File: src/rtl/uart_rx_frame.sv
// Configurable UART receiver: 2-flop synchronizer, 3-sample majority vote per bit,
// optional parity, 1-2 stop bits, false-start rejection and a valid/ready holding register.
module uart_rx_frame #(
    parameter int unsigned CLKS_PER_BIT = 8,
    parameter int unsigned DATA_BITS    = 8,
    parameter int unsigned PARITY       = 0,
    parameter int unsigned STOP_BITS    = 1
) (
    input  logic                 clk,
    input  logic                 rst_n,
    input  logic                 uart_rx,
    output logic [DATA_BITS-1:0] rx_data,
    output logic                 rx_valid,
    input  logic                 rx_ready,
    output logic                 rx_perr,
    output logic                 frame_err,
    output logic                 overrun,
    input  logic                 err_clr
);

    localparam int unsigned H  = CLKS_PER_BIT / 2;
    localparam int unsigned CW = $clog2(CLKS_PER_BIT);
    localparam logic [CW-1:0] C_S0   = CW'(H - 1);
    localparam logic [CW-1:0] C_S1   = CW'(H);
    localparam logic [CW-1:0] C_DEC  = CW'(H + 1);
    localparam logic [CW-1:0] C_LAST = CW'(CLKS_PER_BIT - 1);
    localparam logic [3:0]    C_DLAST = 4'(DATA_BITS - 1);
    localparam logic [3:0]    C_SLAST = 4'(STOP_BITS - 1);

    typedef enum logic [2:0] {
        S_IDLE, S_START, S_DATA, S_PAR, S_STOP, S_BREAK
    } state_t;

    state_t               r_state, w_next;
    logic [1:0]           r_sync;
    logic [CW-1:0]        r_cnt;
    logic [1:0]           r_smp;
    logic [3:0]           r_bit;
    logic [DATA_BITS-1:0] r_shift;
    logic                 r_par;
    logic                 r_perr_pend;
    logic [DATA_BITS-1:0] r_data;
    logic                 r_valid;
    logic                 r_perr;
    logic                 r_ferr;
    logic                 r_ovr;
    logic                 w_rx_s;
    logic                 w_dec;
    logic                 w_maj;
    logic                 w_deliver;
    logic                 w_ferr;
    logic                 w_load;

    always_ff @(posedge clk or negedge rst_n) begin
        if (!rst_n) r_sync <= '1;
        else        r_sync <= {r_sync[0], uart_rx};
    end

    assign w_rx_s = r_sync[1];
    assign w_dec  = (r_cnt == C_DEC) && (r_state != S_IDLE) && (r_state != S_BREAK);
    assign w_maj  = (r_smp[0] & r_smp[1]) | (r_smp[0] & w_rx_s) | (r_smp[1] & w_rx_s);

    always_ff @(posedge clk or negedge rst_n) begin
        if (!rst_n) r_state <= S_IDLE;
        else        r_state <= w_next;
    end

    always_comb begin
        w_next = r_state;
        case (r_state)
            S_IDLE:  if (!w_rx_s) w_next = S_START;
            S_START: if (w_dec) w_next = w_maj ? S_IDLE : S_DATA;
            S_DATA:  if (w_dec && r_bit == C_DLAST) w_next = (PARITY != 0) ? S_PAR : S_STOP;
            S_PAR:   if (w_dec) w_next = S_STOP;
            S_STOP: begin
                if (w_dec) begin
                    if (!w_maj)               w_next = S_BREAK;
                    else if (r_bit == C_SLAST) w_next = S_IDLE;
                end
            end
            S_BREAK: if (w_rx_s) w_next = S_IDLE;
            default: w_next = S_IDLE;
        endcase
    end

    always_comb begin
        w_deliver = 1'b0;
        w_ferr    = 1'b0;
        if (r_state == S_STOP && w_dec) begin
            w_deliver = w_maj && (r_bit == C_SLAST);
            w_ferr    = !w_maj;
        end
    end

    // cnt is loaded with 1 on start detection so the detect cycle itself counts as cnt = 0
    always_ff @(posedge clk or negedge rst_n) begin
        if (!rst_n) begin
            r_cnt       <= '0;
            r_smp       <= '1;
            r_bit       <= '0;
            r_shift     <= '0;
            r_par       <= 1'b0;
            r_perr_pend <= 1'b0;
        end else begin
            if (r_state == S_IDLE || r_state == S_BREAK)
                r_cnt <= (r_state == S_IDLE && !w_rx_s) ? CW'(1) : '0;
            else
                r_cnt <= (r_cnt == C_LAST) ? '0 : r_cnt + CW'(1);
            if (r_cnt == C_S0) r_smp[0] <= w_rx_s;
            if (r_cnt == C_S1) r_smp[1] <= w_rx_s;
            if (r_state == S_IDLE) begin
                r_bit       <= '0;
                r_par       <= 1'b0;
                r_perr_pend <= 1'b0;
            end
            if (w_dec) begin
                r_bit <= (w_next != r_state) ? '0 : r_bit + 4'd1;
                if (r_state == S_DATA) begin
                    r_shift <= {w_maj, r_shift[DATA_BITS-1:1]};
                    r_par   <= r_par ^ w_maj;
                end
                if (r_state == S_PAR)
                    r_perr_pend <= (PARITY == 1) ? ~(r_par ^ w_maj) : (r_par ^ w_maj);
            end
        end
    end

    assign w_load = w_deliver && (!r_valid || rx_ready);

    always_ff @(posedge clk or negedge rst_n) begin
        if (!rst_n) begin
            r_data  <= '0;
            r_valid <= 1'b0;
            r_perr  <= 1'b0;
            r_ferr  <= 1'b0;
            r_ovr   <= 1'b0;
        end else begin
            if (w_load) begin
                r_data  <= r_shift;
                r_perr  <= r_perr_pend;
                r_valid <= 1'b1;
            end else if (rx_ready) begin
                r_valid <= 1'b0;
            end
            r_ferr <= w_ferr;
            if (w_deliver && r_valid && !rx_ready) r_ovr <= 1'b1;
            else if (err_clr)                      r_ovr <= 1'b0;
        end
    end

    assign rx_data   = r_data;
    assign rx_valid  = r_valid;
    assign rx_perr   = r_perr;
    assign frame_err = r_ferr;
    assign overrun   = r_ovr;

endmodule

File: config.mk
export PLATFORM = asap7
export DESIGN_NAME = uart_rx_frame
export DESIGN_NICKNAME = d
export VERILOG_FILES = /design/src/rtl/uart_rx_frame.sv
export SDC_FILE = /design/constraint.sdc
export NUM_CORES = 1
export LEC_CHECK = 0
export BUFFER_PORTS_ARGS = -buffer_cell BUFx2_ASAP7_75t_R
export CAP_MARGIN = 30
export CELL_PAD_IN_SITES_DETAIL_PLACEMENT = 0
export CELL_PAD_IN_SITES_GLOBAL_PLACEMENT = 2
export CORE_MARGIN = 1.2
export CORE_UTILIZATION = 40
export CORNER = TC
export CTS_CLUSTER_DIAMETER = 5
export DETAILED_ROUTE_END_ITERATION = 6
export PLACE_DENSITY_LB_ADDON = 0.1
export REMOVE_ABC_BUFFERS = 1
export SLEW_MARGIN = 0
export SYNTH_ARGS = -nofsm -noshare
export SYNTH_HDL_FRONTEND = slang
export SYNTH_SLANG_ARGS = --single-unit
export TNS_END_PERCENT = 100
File: constraint.sdc
# times in ps, capacitances in fF
create_clock -name clk -period 640 [get_ports clk]
set_input_delay 64 -clock clk [delete_from_list [all_inputs] [get_ports clk]]
set_output_delay 64 -clock clk [all_outputs]
set_load 5 [all_outputs]
## Word-level counts from Yosys, hierarchy flattened

Cells that the tools add are included.

- Register bits: 36
- Input bits: 5
- Output and inout port bits: 12
- Word-level logic and storage cells: 84

- Add/sub/neg operators: 2
- Equality and inequality tests: 12
- Mux-type cells: 28
- Bitwise logic cells: 6
- Reductions and logical operators: 22

Operators by type and width:

| cell | count |
|---|---|
| 2-to-1 mux 3 bit | 10 |
| one-hot mux 3 bit (6 select lines) | 1 |
| equality test 3 bit, second input constant | 5 |
| 2-to-1 mux 1 bit | 13 |
| 2-to-1 mux 4 bit | 3 |
| equality test 3 x 2 -> 1 bit, second input constant | 3 |
| logical AND 1 bit | 9 |
| nonzero test 2 bit | 3 |
| adder 4 x 1 -> 4 bit, second input constant | 1 |
| equality test 4 x 3 -> 1 bit, second input constant | 1 |
| zero test 1 bit | 4 |
| zero test 4 bit | 1 |
| adder 3 x 1 -> 3 bit, second input constant | 1 |
| AND 1 bit | 3 |
| equality test 3 x 1 -> 1 bit, second input constant | 1 |
| zero test 3 bit | 1 |
| inequality test 3 bit | 1 |
| inequality test 3 bit, second input constant | 1 |
| nonzero test 3 bit | 1 |
| logical OR 1 bit | 2 |
| 2-to-1 mux 2 bit | 1 |
| bitwise OR 1 bit | 2 |
| AND reduction 2 bit | 1 |
| bitwise XOR 1 bit | 1 |

## Depth between registers and ports, before layout

Gate-level depths: netlist of run 1.

- Depth after elaboration: 9
- Gate-level depth with buffers: 7
- Mapped depth without buffers: 5

## Worst setup path after synthesis of run 1

Ideal clock, no wire load.

- Kind: reg2reg
- From: register r_cnt[1]
- To: register r_shift[7]
- Setup time: 18.9 ps
- Arrival time: 252.6 ps
- Required time: 621.1 ps
- Path slack: 368.5 ps
- Cell stages (with the launch flop): 7
- Buffers on the path: 1
- Period minus slack after synthesis: 271.5 ps
- Path through: DFFASRHQNx1 > INVx1 > OR3x1 > OR4x1 > BUFx2 > NAND2x1 > OA21x2

- Longest elaborated chain between the ends: 4

Ends and longest elaborated chain:

| what | line | source |
|---|---|---|
| from (decl) | 36 | `logic [CW-1:0] r_cnt;` |
| from (signal assigned) | 106 | `r_cnt <= (r_state == S_IDLE && !w_rx_s) ? CW'(1) : '0;` |
| from (signal assigned) | 108 | `r_cnt <= (r_cnt == C_LAST) ? '0 : r_cnt + CW'(1);` |
| equality test 3 bit | 60 | `assign w_dec = (r_cnt == C_DEC) && (r_state != S_IDLE) && (r_state != S_BREAK);` |
| logical AND 1 bit (2 in a row) | 60 |  |
| AND reduction 2 bit (no line) | - |  |
| to (signal assigned) | 119 | `r_shift <= {w_maj, r_shift[DATA_BITS-1:1]};` |
| to (decl) | 39 | `logic [DATA_BITS-1:0] r_shift;` |

No other way between the ends.
A chain may end at the register's enable or synchronous reset.

## Worst setup path in the final report of run 1

- From: register r_state[2]
- To: register r_bit[2]

- Longest elaborated chain between the ends: 9
- Elaborated cells between the ends (all ways): 24
- Classes of those cells: eq/ne (7); mux (11); reduce/logical (6)

Ends and longest elaborated chain:

| what | line | source |
|---|---|---|
| from (decl) | 34 | `state_t r_state, w_next;` |
| from (signal assigned) | 65 | `else r_state <= w_next;` |
| nonzero test 3 bit | 60 |  |
| logical AND 1 bit (2 in a row) | 60 |  |
| logical AND 1 bit | 73 | `S_DATA: if (w_dec && r_bit == C_DLAST) w_next = (PARITY != 0) ? S_PAR : S_STOP;` |
| 2-to-1 mux 3 bit | 73 |  |
| one-hot mux 3 bit (6 select lines) | 70 | `case (r_state)` |
| inequality test 3 bit | 117 | `r_bit <= (w_next != r_state) ? '0 : r_bit + 4'd1;` |
| 2-to-1 mux 4 bit | 117 |  |
| 2-to-1 mux 4 bit | 116 | `if (w_dec) begin` |
| to (signal assigned) | 117 |  |
| to (decl) | 38 | `logic [3:0] r_bit;` |

Several ways; a longest one is shown, not always the timed one.

==> impl_metrics.xml, run 1 <==
<?xml version="1.0" encoding="UTF-8"?>
<metrics>
  <group name="hold_path">
    <metric name="hold_path.startpoint" unit="">uart_rx</metric>
    <metric name="worstHoldPathType" unit="">input pin to register</metric>
    <metric name="holdPathEnd" unit="">r_sync[0]</metric>
    <metric name="worst_hold_path.num_cells" unit="">1</metric>
  </group>
  <group name="worst_setup_path">
    <metric name="startpoint_type" unit="">register</metric>
    <metric name="crit_arrival" unit="ps">381</metric>
    <metric name="maximum_fanout_along_the_worst_path" unit="">17</metric>
    <metric name="worst_r2r_endpoint" unit="">r_bit[2]</metric>
    <metric name="rr_startpoint" unit="">r_state[2]</metric>
    <metric name="crit_path_end_kind" unit="">register</metric>
    <metric name="reg2reg_slack" unit="ps">311</metric>
    <metric name="reg2regPathDepth" unit="">5</metric>
    <metric name="crit_type" unit="">register to register</metric>
    <metric name="required" unit="ps">692</metric>
  </group>
  <group name="final_layout">
    <metric name="final-instance-count-excl-fill" unit="">298</metric>
    <metric name="antennaDiodeCount" unit="">0</metric>
    <metric name="fillers" unit="">362</metric>
    <metric name="layout.nets" unit="">242</metric>
    <metric name="post-route-util" unit="">0.482</metric>
    <metric name="layout_area_growth_over_synthesis" unit="%">15.8</metric>
    <metric name="drive_gt1_frac" unit="">0.282</metric>
  </group>
  <group name="drt">
    <metric name="drt.antenna.violating_nets" unit="">0</metric>
    <metric name="drt_pass1_iterations" unit="">4</metric>
    <metric name="detail_route.vias_per_cell" unit="">6.21</metric>
    <metric name="drt_iter0_drc" unit="">44</metric>
    <metric name="drt-wirelength-per-cell" unit="um">1.59</metric>
    <metric name="post-route-drc-count" unit="">0</metric>
    <metric name="wl" unit="um">474</metric>
    <metric name="vias" unit="">1852</metric>
  </group>
  <group name="cts">
    <metric name="total_setup_buffers_inserted_after_cts" unit="">0</metric>
    <metric name="holdBufCountCts" unit="">0</metric>
    <metric name="cts.htree.levels" unit="">2</metric>
    <metric name="deepest_clock_path_buffer_count" unit="">2</metric>
    <metric name="clockRootBuffer" unit="">BUFx2_ASAP7_75t_R</metric>
    <metric name="clkSlewWorstSetupHoldPaths" unit="ps">34</metric>
    <metric name="tritoncts" unit="">built</metric>
    <metric name="numClockSinks" unit="">36</metric>
    <metric name="cts_buffers" unit="">5</metric>
    <metric name="clk_latency" unit="ps">53</metric>
    <metric name="cts_resized" unit="">0</metric>
  </group>
  <group name="synthesis">
    <metric name="ys_dominant_reg_cell" unit="">DFFASRHQNx1_ASAP7_75t_R</metric>
    <metric name="syn_area_per_cell" unit="um2">0.149</metric>
    <metric name="synth_seq_cells" unit="">36</metric>
    <metric name="postSynthCellCount" unit="">188</metric>
    <metric name="ys_seq_area_frac" unit="">0.487</metric>
    <metric name="yosys_warnings" unit="">1</metric>
    <metric name="netlist_area" unit="um2">28.0</metric>
    <metric name="postSynth.asyncResetShare" unit="">1.00</metric>
    <metric name="synth_cell_type_count" unit="">33</metric>
  </group>
  <group name="floorplanning">
    <metric name="die_area" unit="um2">116</metric>
    <metric name="die_w" unit="um">10.8</metric>
    <metric name="core.rowCount" unit="">30</metric>
    <metric name="initial_utilization" unit="">0.416</metric>
    <metric name="die_h" unit="um">10.8</metric>
    <metric name="core-area" unit="um2">67.4</metric>
    <metric name="io_pins" unit="">17</metric>
  </group>
  <group name="sta">
    <metric name="final_period_minus_worst_setup_slack" unit="ps">329</metric>
    <metric name="max_slew_margin" unit="">0.490</metric>
    <metric name="grt_setup_unrepaired" unit="">no</metric>
    <metric name="skew" unit="ps">4.26</metric>
    <metric name="hold_viol_final" unit="">0</metric>
    <metric name="setup_tns" unit="ps">0</metric>
    <metric name="fin_ws" unit="ps">311</metric>
    <metric name="fin_max_slew_vios" unit="">0</metric>
    <metric name="clock.fmax" unit="MHz">3040</metric>
    <metric name="setup_viol" unit="">0</metric>
    <metric name="tightestPinTransition" unit="ps">163</metric>
    <metric name="final_min_period_over_clock_period" unit="">0.514</metric>
  </group>
  <group name="placed_design">
    <metric name="detailed_place_hpwl" unit="um">345</metric>
    <metric name="routabilityCongestion" unit="">0.506</metric>
    <metric name="placed_cells" unit="">290</metric>
    <metric name="port-buffer-count" unit="">16</metric>
    <metric name="post-place-ws" unit="ps">318</metric>
  </group>
  <group name="power_and_ir_drop">
    <metric name="ir_drop" unit="mV">1.42</metric>
    <metric name="leakage" unit="uW">0.0230</metric>
    <metric name="pwr_density_cell" unit="mW/mm2">7080</metric>
  </group>
  <group name="global_routing">
    <metric name="global_route.usage.total" unit="">0.0550</metric>
    <metric name="grt_pass1_wl" unit="um">821</metric>
    <metric name="grt_overflow" unit="">0</metric>
    <metric name="grt_pass1_vias" unit="">1792</metric>
    <metric name="maximum_number_of_pins_on_one_net_before_global_route_repair" unit="">37</metric>
  </group>
  <group name="outcome">
    <metric name="outcome" unit="">completed</metric>
  </group>
  <group name="flow_run">
    <metric name="maxCapViolations" unit="">0</metric>
  </group>
</metrics>
[state kept, by name, summed over array words and instances (netlist names), 2 cells and up]
| name | cells |
|---|---|
| r_shift | 8 |
| rx_data | 8 |
| r_bit | 4 |
| r_cnt | 3 |
| r_state | 3 |
| r_smp | 2 |
| r_sync | 2 |
[cells in the mapped netlist, types with 4 or more instances]
cell                      n  share of area
AOI21x1_ASAP7_75t_R      21          0.087
OA211x2_ASAP7_75t_R       6          0.025
AND2x2_ASAP7_75t_R       21          0.066
AO21x1_ASAP7_75t_R       11          0.034
NOR2x1_ASAP7_75t_R        5          0.016
OA21x2_ASAP7_75t_R        7          0.025
DFFASRHQNx1_ASAP7_75t_R  36           0.49
OR3x1_ASAP7_75t_R         7          0.022
BUFx2_ASAP7_75t_R         4          0.010
AND3x1_ASAP7_75t_R        5          0.016
NAND2x1_ASAP7_75t_R       7          0.022
INVx1_ASAP7_75t_R        24          0.037
[worst max path at each step]
stage	slack (ps)	from	endpoint	cells past startpoint
after global placement	321	r_state[2]	r_bit[2]	5
final	311	r_state[2]	r_bit[2]	5
after CTS	316	r_state[2]	r_bit[2]	5
after floorplan	342	r_state[2]	r_bit[1]	5
after detailed placement	318	r_state[2]	r_bit[2]	5
after global routing	298	r_state[2]	r_bit[2]	5
[per-layer routing]
metal / part of all wire / track usage / vias up / wire, um
M1: - / - / 702 / -
M2: 0.39 / 0.118 / 1059 / 187
M3: 0.51 / 0.115 / 78 / 241
M4: 0.065 / 0.0175 / 13 / 31
M5: 0.030 / 0.0166 / 0 / 14
M6: 0 / 0 / 0 / 0
M7: 0 / 0 / - / 0
[placed cells by master (no fill, tap or decap), types with 3 or more instances in the layout]
cell type	count
NOR2x1_ASAP7_75t_R	5
INVx1_ASAP7_75t_R	24
AOI21x1_ASAP7_75t_R	21
NAND2x1_ASAP7_75t_R	7
AO21x1_ASAP7_75t_R	11
OA21x2_ASAP7_75t_R	7
AND2x2_ASAP7_75t_R	21
AND3x1_ASAP7_75t_R	5
AND4x1_ASAP7_75t_R	3
OR4x1_ASAP7_75t_R	3
OR3x1_ASAP7_75t_R	7
TIEHIx1_ASAP7_75t_R	36
BUFx2_ASAP7_75t_R	21
DFFASRHQNx1_ASAP7_75t_R	36
OA211x2_ASAP7_75t_R	6
XNOR2x2_ASAP7_75t_R	3
[stage by stage]
stage	area [um2]	power, uW	hold slack, ps
3_5_place_dp	31.7	191	51.7
6_report	32.4	230	6.82
2_1_floorplan	28.7	177	37.3
4_1_cts	32.4	231	5.44
3_3_place_gp	31.7	190	51.0
5_1_grt	32.4	240	3.27
[where the power goes]
group	switching [uW]	internal, uW
Clock	22.5	19.0
Combinational	42.1	37.5
Sequential	28.1	80.4
[area by class of cell]
cell class	count	area, um2	area share
multi-input cells	118	12.5	0.384
clock buffers	7	0.714	0.0220
repair buffers	16	1.17	0.0360
inverters	24	1.05	0.0324
flip-flops and latches	36	13.6	0.421
tie cells	36	1.57	0.0485
well taps	60	1.75	0.0539
clock inverters	1	0.0729	0.00225
[kinds of logic (layout without fill, tap and decap cells)]
group | Yosys count | after routing | share of synthesized area
AO/OA/AOI/OAI | 56 | 56 | 0.232
buffers and inverters | 33 | 48 | 0.0666
XOR/XNOR | 3 | 3 | 0.0172
AND/OR/NAND/NOR | 58 | 58 | 0.191
other | 1 | 36 | 0.00156
adder cells (fa/ha/maj) | 1 | 1 | 0.00468
flip-flops | 36 | 36 | 0.487
[critical path, stage by stage, from the launching register on]
cell and delay, ps:
DFFASRHQNx1_ASAP7_75t_R 117, INVx1_ASAP7_75t_R 54, OA211x2_ASAP7_75t_R 57, OA31x2_ASAP7_75t_R 33
OA211x2_ASAP7_75t_R 33, AO221x1_ASAP7_75t_R 32
Note: power is estimated with default switching activity, not from simulation.
==> inputs of run 2 (changes only) <==
--- a/config.mk
+++ b/config.mk
@@ -10,7 +10,7 @@
 export CELL_PAD_IN_SITES_DETAIL_PLACEMENT = 0
 export CELL_PAD_IN_SITES_GLOBAL_PLACEMENT = 2
 export CORE_MARGIN = 1.2
-export CORE_UTILIZATION = 40
+export CORE_UTILIZATION = 37
 export CORNER = TC
 export CTS_CLUSTER_DIAMETER = 5
 export DETAILED_ROUTE_END_ITERATION = 6
==> constraint.sdc (replaced) <==
# times in ps, capacitances in fF
create_clock -name clk -period 270 [get_ports clk]
set_input_delay 27 -clock clk [delete_from_list [all_inputs] [get_ports clk]]
set_output_delay 27 -clock clk [all_outputs]
set_load 5 [all_outputs]
==> impl_metrics.xml, run 2 (synthesized netlist as in run 1, its figures left out) <==
<?xml version="1.0" encoding="UTF-8"?>
<metrics>
  <group name="outcome">
    <metric name="outcome" unit="">completed</metric>
  </group>
  <group name="cts">
    <metric name="cts_resized" unit="">0</metric>
    <metric name="clkSlewWorstSetupHoldPaths" unit="ps">37</metric>
    <metric name="clk_latency" unit="ps">54</metric>
    <metric name="cts_buffers" unit="">5</metric>
    <metric name="deepest_clock_path_buffer_count" unit="">2</metric>
    <metric name="numClockSinks" unit="">36</metric>
    <metric name="clockRootBuffer" unit="">BUFx2_ASAP7_75t_R</metric>
    <metric name="cts.htree.levels" unit="">2</metric>
    <metric name="tritoncts" unit="">built</metric>
  </group>
  <group name="final_layout">
    <metric name="layout_area_growth_over_synthesis" unit="%">25.1</metric>
    <metric name="mostFrequentLayoutCells" unit="">DFFASRHQNx1_ASAP7_75t_R, TIEHIx1_ASAP7_75t_R, BUFx2_ASAP7_75t_R, INVx1_ASAP7_75t_R, BUFx3_ASAP7_75t_R</metric>
    <metric name="final_cell_area" unit="um2">35.1</metric>
    <metric name="fillers" unit="">384</metric>
    <metric name="post-route-util" unit="">0.485</metric>
    <metric name="layout.nets" unit="">273</metric>
    <metric name="antennaDiodeCount" unit="">0</metric>
    <metric name="drive_gt1_frac" unit="">0.364</metric>
  </group>
  <group name="floorplanning">
    <metric name="core-area" unit="um2">72.3</metric>
    <metric name="initial_utilization" unit="">0.388</metric>
    <metric name="die_area" unit="um2">123</metric>
    <metric name="die_h" unit="um">11.1</metric>
    <metric name="core.rowCount" unit="">31</metric>
    <metric name="io_pins" unit="">17</metric>
    <metric name="die_w" unit="um">11.1</metric>
  </group>
  <group name="global_routing">
    <metric name="grt_overflow" unit="">0</metric>
    <metric name="maximum_number_of_pins_on_one_net_before_global_route_repair" unit="">37</metric>
    <metric name="global_route.usage.total" unit="">0.0545</metric>
    <metric name="grt_pass1_wl" unit="um">866</metric>
    <metric name="grt_pass1_vias" unit="">1837</metric>
  </group>
  <group name="worst_setup_path">
    <metric name="worst_r2r_endpoint" unit="">rx_perr</metric>
    <metric name="rr_startpoint" unit="">r_state[0]</metric>
    <metric name="required" unit="ps">305</metric>
    <metric name="reg2regPathDepth" unit="">5</metric>
    <metric name="crit_arrival" unit="ps">297</metric>
    <metric name="cp_cell_sequence" unit="">INVx1 -&gt; OR3x1 -&gt; OR4x2 -&gt; AND2x2 -&gt; AOI21x1</metric>
    <metric name="critical-path-max-stage-delay" unit="ps">81</metric>
    <metric name="crit_type" unit="">register to register</metric>
    <metric name="timing.critical_path.buf_inv" unit="">1</metric>
    <metric name="startpoint_type" unit="">register</metric>
    <metric name="crit_path_end_kind" unit="">register</metric>
    <metric name="critical_path.top_delay_family" unit="">simple AND/OR/NAND/NOR gates</metric>
    <metric name="maximum_fanout_along_the_worst_path" unit="">9</metric>
    <metric name="slowest_stage_cell_crit_path" unit="">DFFASRHQNx1_ASAP7_75t_R</metric>
    <metric name="reg2reg_slack" unit="ps">8</metric>
  </group>
  <group name="drt">
    <metric name="post-route-drc-count" unit="">0</metric>
    <metric name="detail_route.vias_per_cell" unit="">5.76</metric>
    <metric name="m2Wirelength" unit="um">217</metric>
    <metric name="wl_m3" unit="um">255</metric>
    <metric name="wl" unit="um">511</metric>
    <metric name="drt.antenna.violating_nets" unit="">0</metric>
    <metric name="drt-wirelength-per-cell" unit="um">1.54</metric>
    <metric name="detailroute.wirelength.m4" unit="um">31</metric>
    <metric name="drt_pass1_iterations" unit="">3</metric>
    <metric name="maxUsedRoutingLayer" unit="">M5</metric>
    <metric name="drt_iter0_drc" unit="">48</metric>
    <metric name="vias" unit="">1905</metric>
  </group>
  <group name="power_and_ir_drop">
    <metric name="power.combinational.fraction" unit="">0.447</metric>
    <metric name="switching_power" unit="uW">234</metric>
    <metric name="sequentialPowerShare" unit="">0.392</metric>
    <metric name="leakage" unit="uW">0.0271</metric>
    <metric name="ir_drop" unit="mV">4.16</metric>
    <metric name="power_report.internal_total" unit="uW">354</metric>
    <metric name="p_clk_frac" unit="">0.160</metric>
    <metric name="pwr_density_cell" unit="mW/mm2">16800</metric>
    <metric name="switching_share" unit="">0.398</metric>
  </group>
  <group name="placed_design">
    <metric name="routabilityCongestion" unit="">0.520</metric>
    <metric name="port-buffer-count" unit="">16</metric>
    <metric name="place_area" unit="um2">33.7</metric>
    <metric name="detailed_place_hpwl" unit="um">389</metric>
  </group>
  <group name="sta">
    <metric name="clock.fmax" unit="MHz">3820</metric>
    <metric name="skew" unit="ps">6.47</metric>
    <metric name="tightestPinTransition" unit="ps">180</metric>
    <metric name="setup_viol" unit="">0</metric>
    <metric name="hold_viol_final" unit="">0</metric>
    <metric name="fin_worst_hold_slack" unit="ps">6.11</metric>
    <metric name="setup_tns" unit="ps">0</metric>
    <metric name="fin_max_slew_vios" unit="">0</metric>
    <metric name="grt_setup_unrepaired" unit="">yes</metric>
    <metric name="final_min_period_over_clock_period" unit="">0.970</metric>
    <metric name="max_slew_margin" unit="">0.438</metric>
    <metric name="final_period_minus_worst_setup_slack" unit="ps">262</metric>
  </group>
  <group name="hold_path">
    <metric name="worstHoldPathType" unit="">input pin to asynchronous set/reset pin</metric>
  </group>
  <group name="flow_run">
    <metric name="maxCapViolations" unit="">0</metric>
  </group>
</metrics>
run 2: cell types whose count changed in the layout (fill, tap and decap cells not counted):
cell	previous run	this run
BUFx2_ASAP7_75t_R	21	28
BUFx8_ASAP7_75t_R	2	0
BUFx10_ASAP7_75t_R	0	1
INVx4_ASAP7_75t_R	0	1
BUFx3_ASAP7_75t_R	0	24
run 2: metal layers:
metal | track usage | vias up
M5 | 0.0125 | 0
M7 | 0 | -
M3 | 0.110 | 67
M2 | 0.122 | 1066
M6 | 0 | 0
M4 | 0.0203 | 8
M1 | - | 764
run 2: how the worst max path moves through the flow:
stage	from	end	slack, ps	cells after the start
2_1_floorplan	r_state[2]	r_bit[1]	-28	5
3_3_place_gp	r_smp[0]	rx_data[3]	10	5
3_5_place_dp	r_smp[0]	rx_perr	7	5
4_1_cts	r_smp[0]	rx_data[3]	6	5
5_1_grt	r_state[0]	rx_data[7]	0.09	5
6_report	r_state[0]	rx_perr	8	5
run 2: what timing repair did:
action / in CTS / in global routing
endpoints found under the setup margin: 0 / 8
hold endpoints to repair: 7 / 1
hold buffers: 6 / 1
setup buffers: 0 / 1
run 2: power groups by stage:
| stage | combinational (uW) | clock (uW) | sequential (uW) |
|---|---|---|---|
| CTS | 260 | 97.2 | 231 |
| floorplan | 166 | 0 | 253 |
| global route | 279 | 102 | 234 |
| finish | 263 | 94.2 | 231 |
| global placement | 256 | 0 | 236 |
| detailed placement | 258 | 0 | 237 |
run 2: layout make-up:
type,count,area (um2),share of cell area
sequential,36,13.6,0.389
multi-input combinational,118,12.5,0.356
timing repair buffer,47,3.78,0.108
tap,62,1.81,0.0516
tie,36,1.57,0.0449
inverter,24,1.05,0.0300
clock buffer,6,0.569,0.0162
clock inverter,2,0.160,0.00458
run 2: metrics by stage:
stage          worst slack, ps  total power [uW]  std cells
2_1_floorplan            -28.1               419        214
3_3_place_gp              10.1               492        315
3_5_place_dp              6.53               495        315
4_1_cts                   5.85               588        329
5_1_grt                 0.0877               614        331
6_report                  8.22               588        331
==> inputs of run 3 (changes only) <==
--- a/config.mk
+++ b/config.mk
@@ -15,7 +15,6 @@
 export CTS_CLUSTER_DIAMETER = 5
 export DETAILED_ROUTE_END_ITERATION = 6
 export PLACE_DENSITY_LB_ADDON = 0.1
-export REMOVE_ABC_BUFFERS = 1
 export SLEW_MARGIN = 0
 export SYNTH_ARGS = -nofsm -noshare
 export SYNTH_HDL_FRONTEND = slang
==> impl_metrics.xml, run 3 (synthesized netlist as in run 1, its figures left out) <==
<?xml version="1.0" encoding="UTF-8"?>
<metrics>
  <group name="floorplanning">
    <metric name="core-area" unit="um2">72.3</metric>
    <metric name="initial_utilization" unit="">0.388</metric>
    <metric name="die_h" unit="um">11.1</metric>
    <metric name="core.rowCount" unit="">31</metric>
    <metric name="die_area" unit="um2">123</metric>
    <metric name="io_pins" unit="">17</metric>
    <metric name="die_w" unit="um">11.1</metric>
  </group>
  <group name="sta">
    <metric name="hold_viol_final" unit="">0</metric>
    <metric name="clock.fmax" unit="MHz">3830</metric>
    <metric name="skew" unit="ps">4.93</metric>
    <metric name="fin_max_slew_vios" unit="">0</metric>
    <metric name="fin_worst_hold_slack" unit="ps">8.77</metric>
    <metric name="tightestPinTransition" unit="ps">165</metric>
    <metric name="setup_viol" unit="">0</metric>
    <metric name="final_period_minus_worst_setup_slack" unit="ps">261</metric>
    <metric name="grt_setup_unrepaired" unit="">no</metric>
    <metric name="fin_ws" unit="ps">8.88</metric>
    <metric name="max_slew_margin" unit="">0.486</metric>
    <metric name="final_min_period_over_clock_period" unit="">0.967</metric>
    <metric name="setup_tns" unit="ps">0</metric>
  </group>
  <group name="drt">
    <metric name="post-route-drc-count" unit="">0</metric>
    <metric name="wl" unit="um">537</metric>
    <metric name="drt.antenna.violating_nets" unit="">0</metric>
    <metric name="drt_iter0_drc" unit="">69</metric>
    <metric name="drt_pass1_iterations" unit="">2</metric>
    <metric name="vias" unit="">1975</metric>
    <metric name="detail_route.vias_per_cell" unit="">6.00</metric>
    <metric name="drt-wirelength-per-cell" unit="um">1.63</metric>
  </group>
  <group name="final_layout">
    <metric name="final_cell_area" unit="um2">34.9</metric>
    <metric name="layout_area_growth_over_synthesis" unit="%">24.7</metric>
    <metric name="fillers" unit="">426</metric>
    <metric name="mostFrequentLayoutCells" unit="">DFFASRHQNx1_ASAP7_75t_R, TIEHIx1_ASAP7_75t_R, BUFx2_ASAP7_75t_R, INVx1_ASAP7_75t_R, BUFx3_ASAP7_75t_R</metric>
    <metric name="layout.nets" unit="">271</metric>
    <metric name="antennaDiodeCount" unit="">0</metric>
    <metric name="drive_gt1_frac" unit="">0.360</metric>
  </group>
  <group name="worst_setup_path">
    <metric name="reg2regPathDepth" unit="">5</metric>
    <metric name="crit_type" unit="">register to register</metric>
    <metric name="crit_arrival" unit="ps">313</metric>
    <metric name="crit_path_end_kind" unit="">register</metric>
    <metric name="startpoint_type" unit="">register</metric>
    <metric name="required" unit="ps">321</metric>
    <metric name="maximum_fanout_along_the_worst_path" unit="">8</metric>
  </group>
  <group name="placed_design">
    <metric name="port-buffer-count" unit="">16</metric>
    <metric name="detailed_place_hpwl" unit="um">390</metric>
    <metric name="routabilityCongestion" unit="">0.516</metric>
    <metric name="post-place-ws" unit="ps">7.78</metric>
    <metric name="place_area" unit="um2">33.7</metric>
  </group>
  <group name="flow_run">
    <metric name="maxCapViolations" unit="">0</metric>
  </group>
  <group name="hold_path">
    <metric name="worstHoldPathType" unit="">input pin to register</metric>
    <metric name="worst_hold_path.num_cells" unit="">4</metric>
  </group>
  <group name="cts">
    <metric name="clk_latency" unit="ps">54</metric>
    <metric name="deepest_clock_path_buffer_count" unit="">2</metric>
    <metric name="clockRootBuffer" unit="">BUFx2_ASAP7_75t_R</metric>
    <metric name="numClockSinks" unit="">36</metric>
    <metric name="tritoncts" unit="">built</metric>
    <metric name="cts_buffers" unit="">5</metric>
    <metric name="cts.htree.levels" unit="">2</metric>
    <metric name="clkSlewWorstSetupHoldPaths" unit="ps">36</metric>
  </group>
  <group name="power_and_ir_drop">
    <metric name="pwr_density_cell" unit="mW/mm2">17100</metric>
    <metric name="switching_share" unit="">0.402</metric>
    <metric name="sequentialPowerShare" unit="">0.387</metric>
    <metric name="p_clk_frac" unit="">0.160</metric>
    <metric name="power_report.internal_total" unit="uW">357</metric>
    <metric name="switching_power" unit="uW">239</metric>
    <metric name="power.combinational.fraction" unit="">0.453</metric>
    <metric name="ir_drop" unit="mV">3.74</metric>
    <metric name="leakage" unit="uW">0.0267</metric>
  </group>
  <group name="global_routing">
    <metric name="global_route.usage.m3" unit="">0.116</metric>
    <metric name="maximum_number_of_pins_on_one_net_before_global_route_repair" unit="">37</metric>
    <metric name="grt-busiest-layer" unit="">M2</metric>
    <metric name="grt_pass1_wl" unit="um">874</metric>
    <metric name="global_route.usage.total" unit="">0.0547</metric>
    <metric name="grt_overflow" unit="">0</metric>
    <metric name="m4_usage_in_global_routing" unit="">0.0170</metric>
    <metric name="use_m2" unit="">0.117</metric>
    <metric name="grt_pass1_vias" unit="">1892</metric>
  </group>
  <group name="outcome">
    <metric name="outcome" unit="">completed</metric>
  </group>
</metrics>
## run 3: cell count changes in the layout (fill, tap and decap cells not counted)
| cell | before | now |
|---|---|---|
| BUFx3_ASAP7_75t_R | 24 | 23 |
| BUFx2_ASAP7_75t_R | 28 | 26 |
| OR3x1_ASAP7_75t_R | 7 | 6 |
| OR4x1_ASAP7_75t_R | 3 | 4 |
| OR3x2_ASAP7_75t_R | 0 | 1 |
## run 3: area by class of cell
type / instances / area [um2] / share of cell area
tie cells: 36 / 1.57 / 0.0451
well taps: 62 / 1.81 / 0.0518
clock buffers: 6 / 0.569 / 0.0163
clock inverters: 2 / 0.160 / 0.00459
multi-input cells: 119 / 12.6 / 0.360
inverters: 24 / 1.05 / 0.0301
repair buffers: 44 / 3.54 / 0.101
flip-flops and latches: 36 / 13.6 / 0.391
## run 3: routing by layer
metal / vias up / wire [um] / share of wire
M7: - / 0 / 0
M6: 0 / 0 / 0
M5: 0 / 12 / 0.022
M4: 13 / 22 / 0.041
M3: 61 / 289 / 0.54
M2: 1138 / 212 / 0.39
M1: 763 / - / -
## run 3: power groups by stage
stage,registers [uW],logic (uW),clock network [uW]
4_1_cts,231,264,97.0
5_1_grt,234,283,103
3_3_place_gp,235,261,0
6_report,231,270,95.4
2_1_floorplan,236,195,0
3_5_place_dp,236,262,0
## run 3: path summary, 6_finish.rpt
path	from	endpoint	slack [ps]
min in group asynchronous	rst_n	r_shift[5]	12
max in group asynchronous	rst_n	r_sync[0]	181
worst min register to register	r_sync[0]	r_sync[1]	45
worst max register to register	r_cnt[2]	r_bit[2]	9
worst min-delay path	err_clr	overrun	9
worst max-delay path	r_cnt[2]	r_bit[2]	9
## run 3: per-stage QoR
step           total power [uW]  utilization  cells
3_3_place_gp                495        0.465    314
4_1_cts                     592        0.480    327
3_5_place_dp                498        0.465    314
2_1_floorplan               431            -    223
6_report                    596        0.483    329
5_1_grt                     620        0.483    329
## run 3: worst max-delay path: stages (launching register included)
cell and delay, ps:
DFFASRHQNx1_ASAP7_75t_R 74, INVx1_ASAP7_75t_R 20, AND3x1_ASAP7_75t_R 39, OA211x2_ASAP7_75t_R 54
OA211x2_ASAP7_75t_R 39, AO221x1_ASAP7_75t_R 31
## run 3: what timing repair did
item,CTS,global route
hold buffers,5,0
setup buffers,0,1
hold endpoints to repair,5,0
endpoints found under the setup margin,0,9
gates resized for setup,0,0
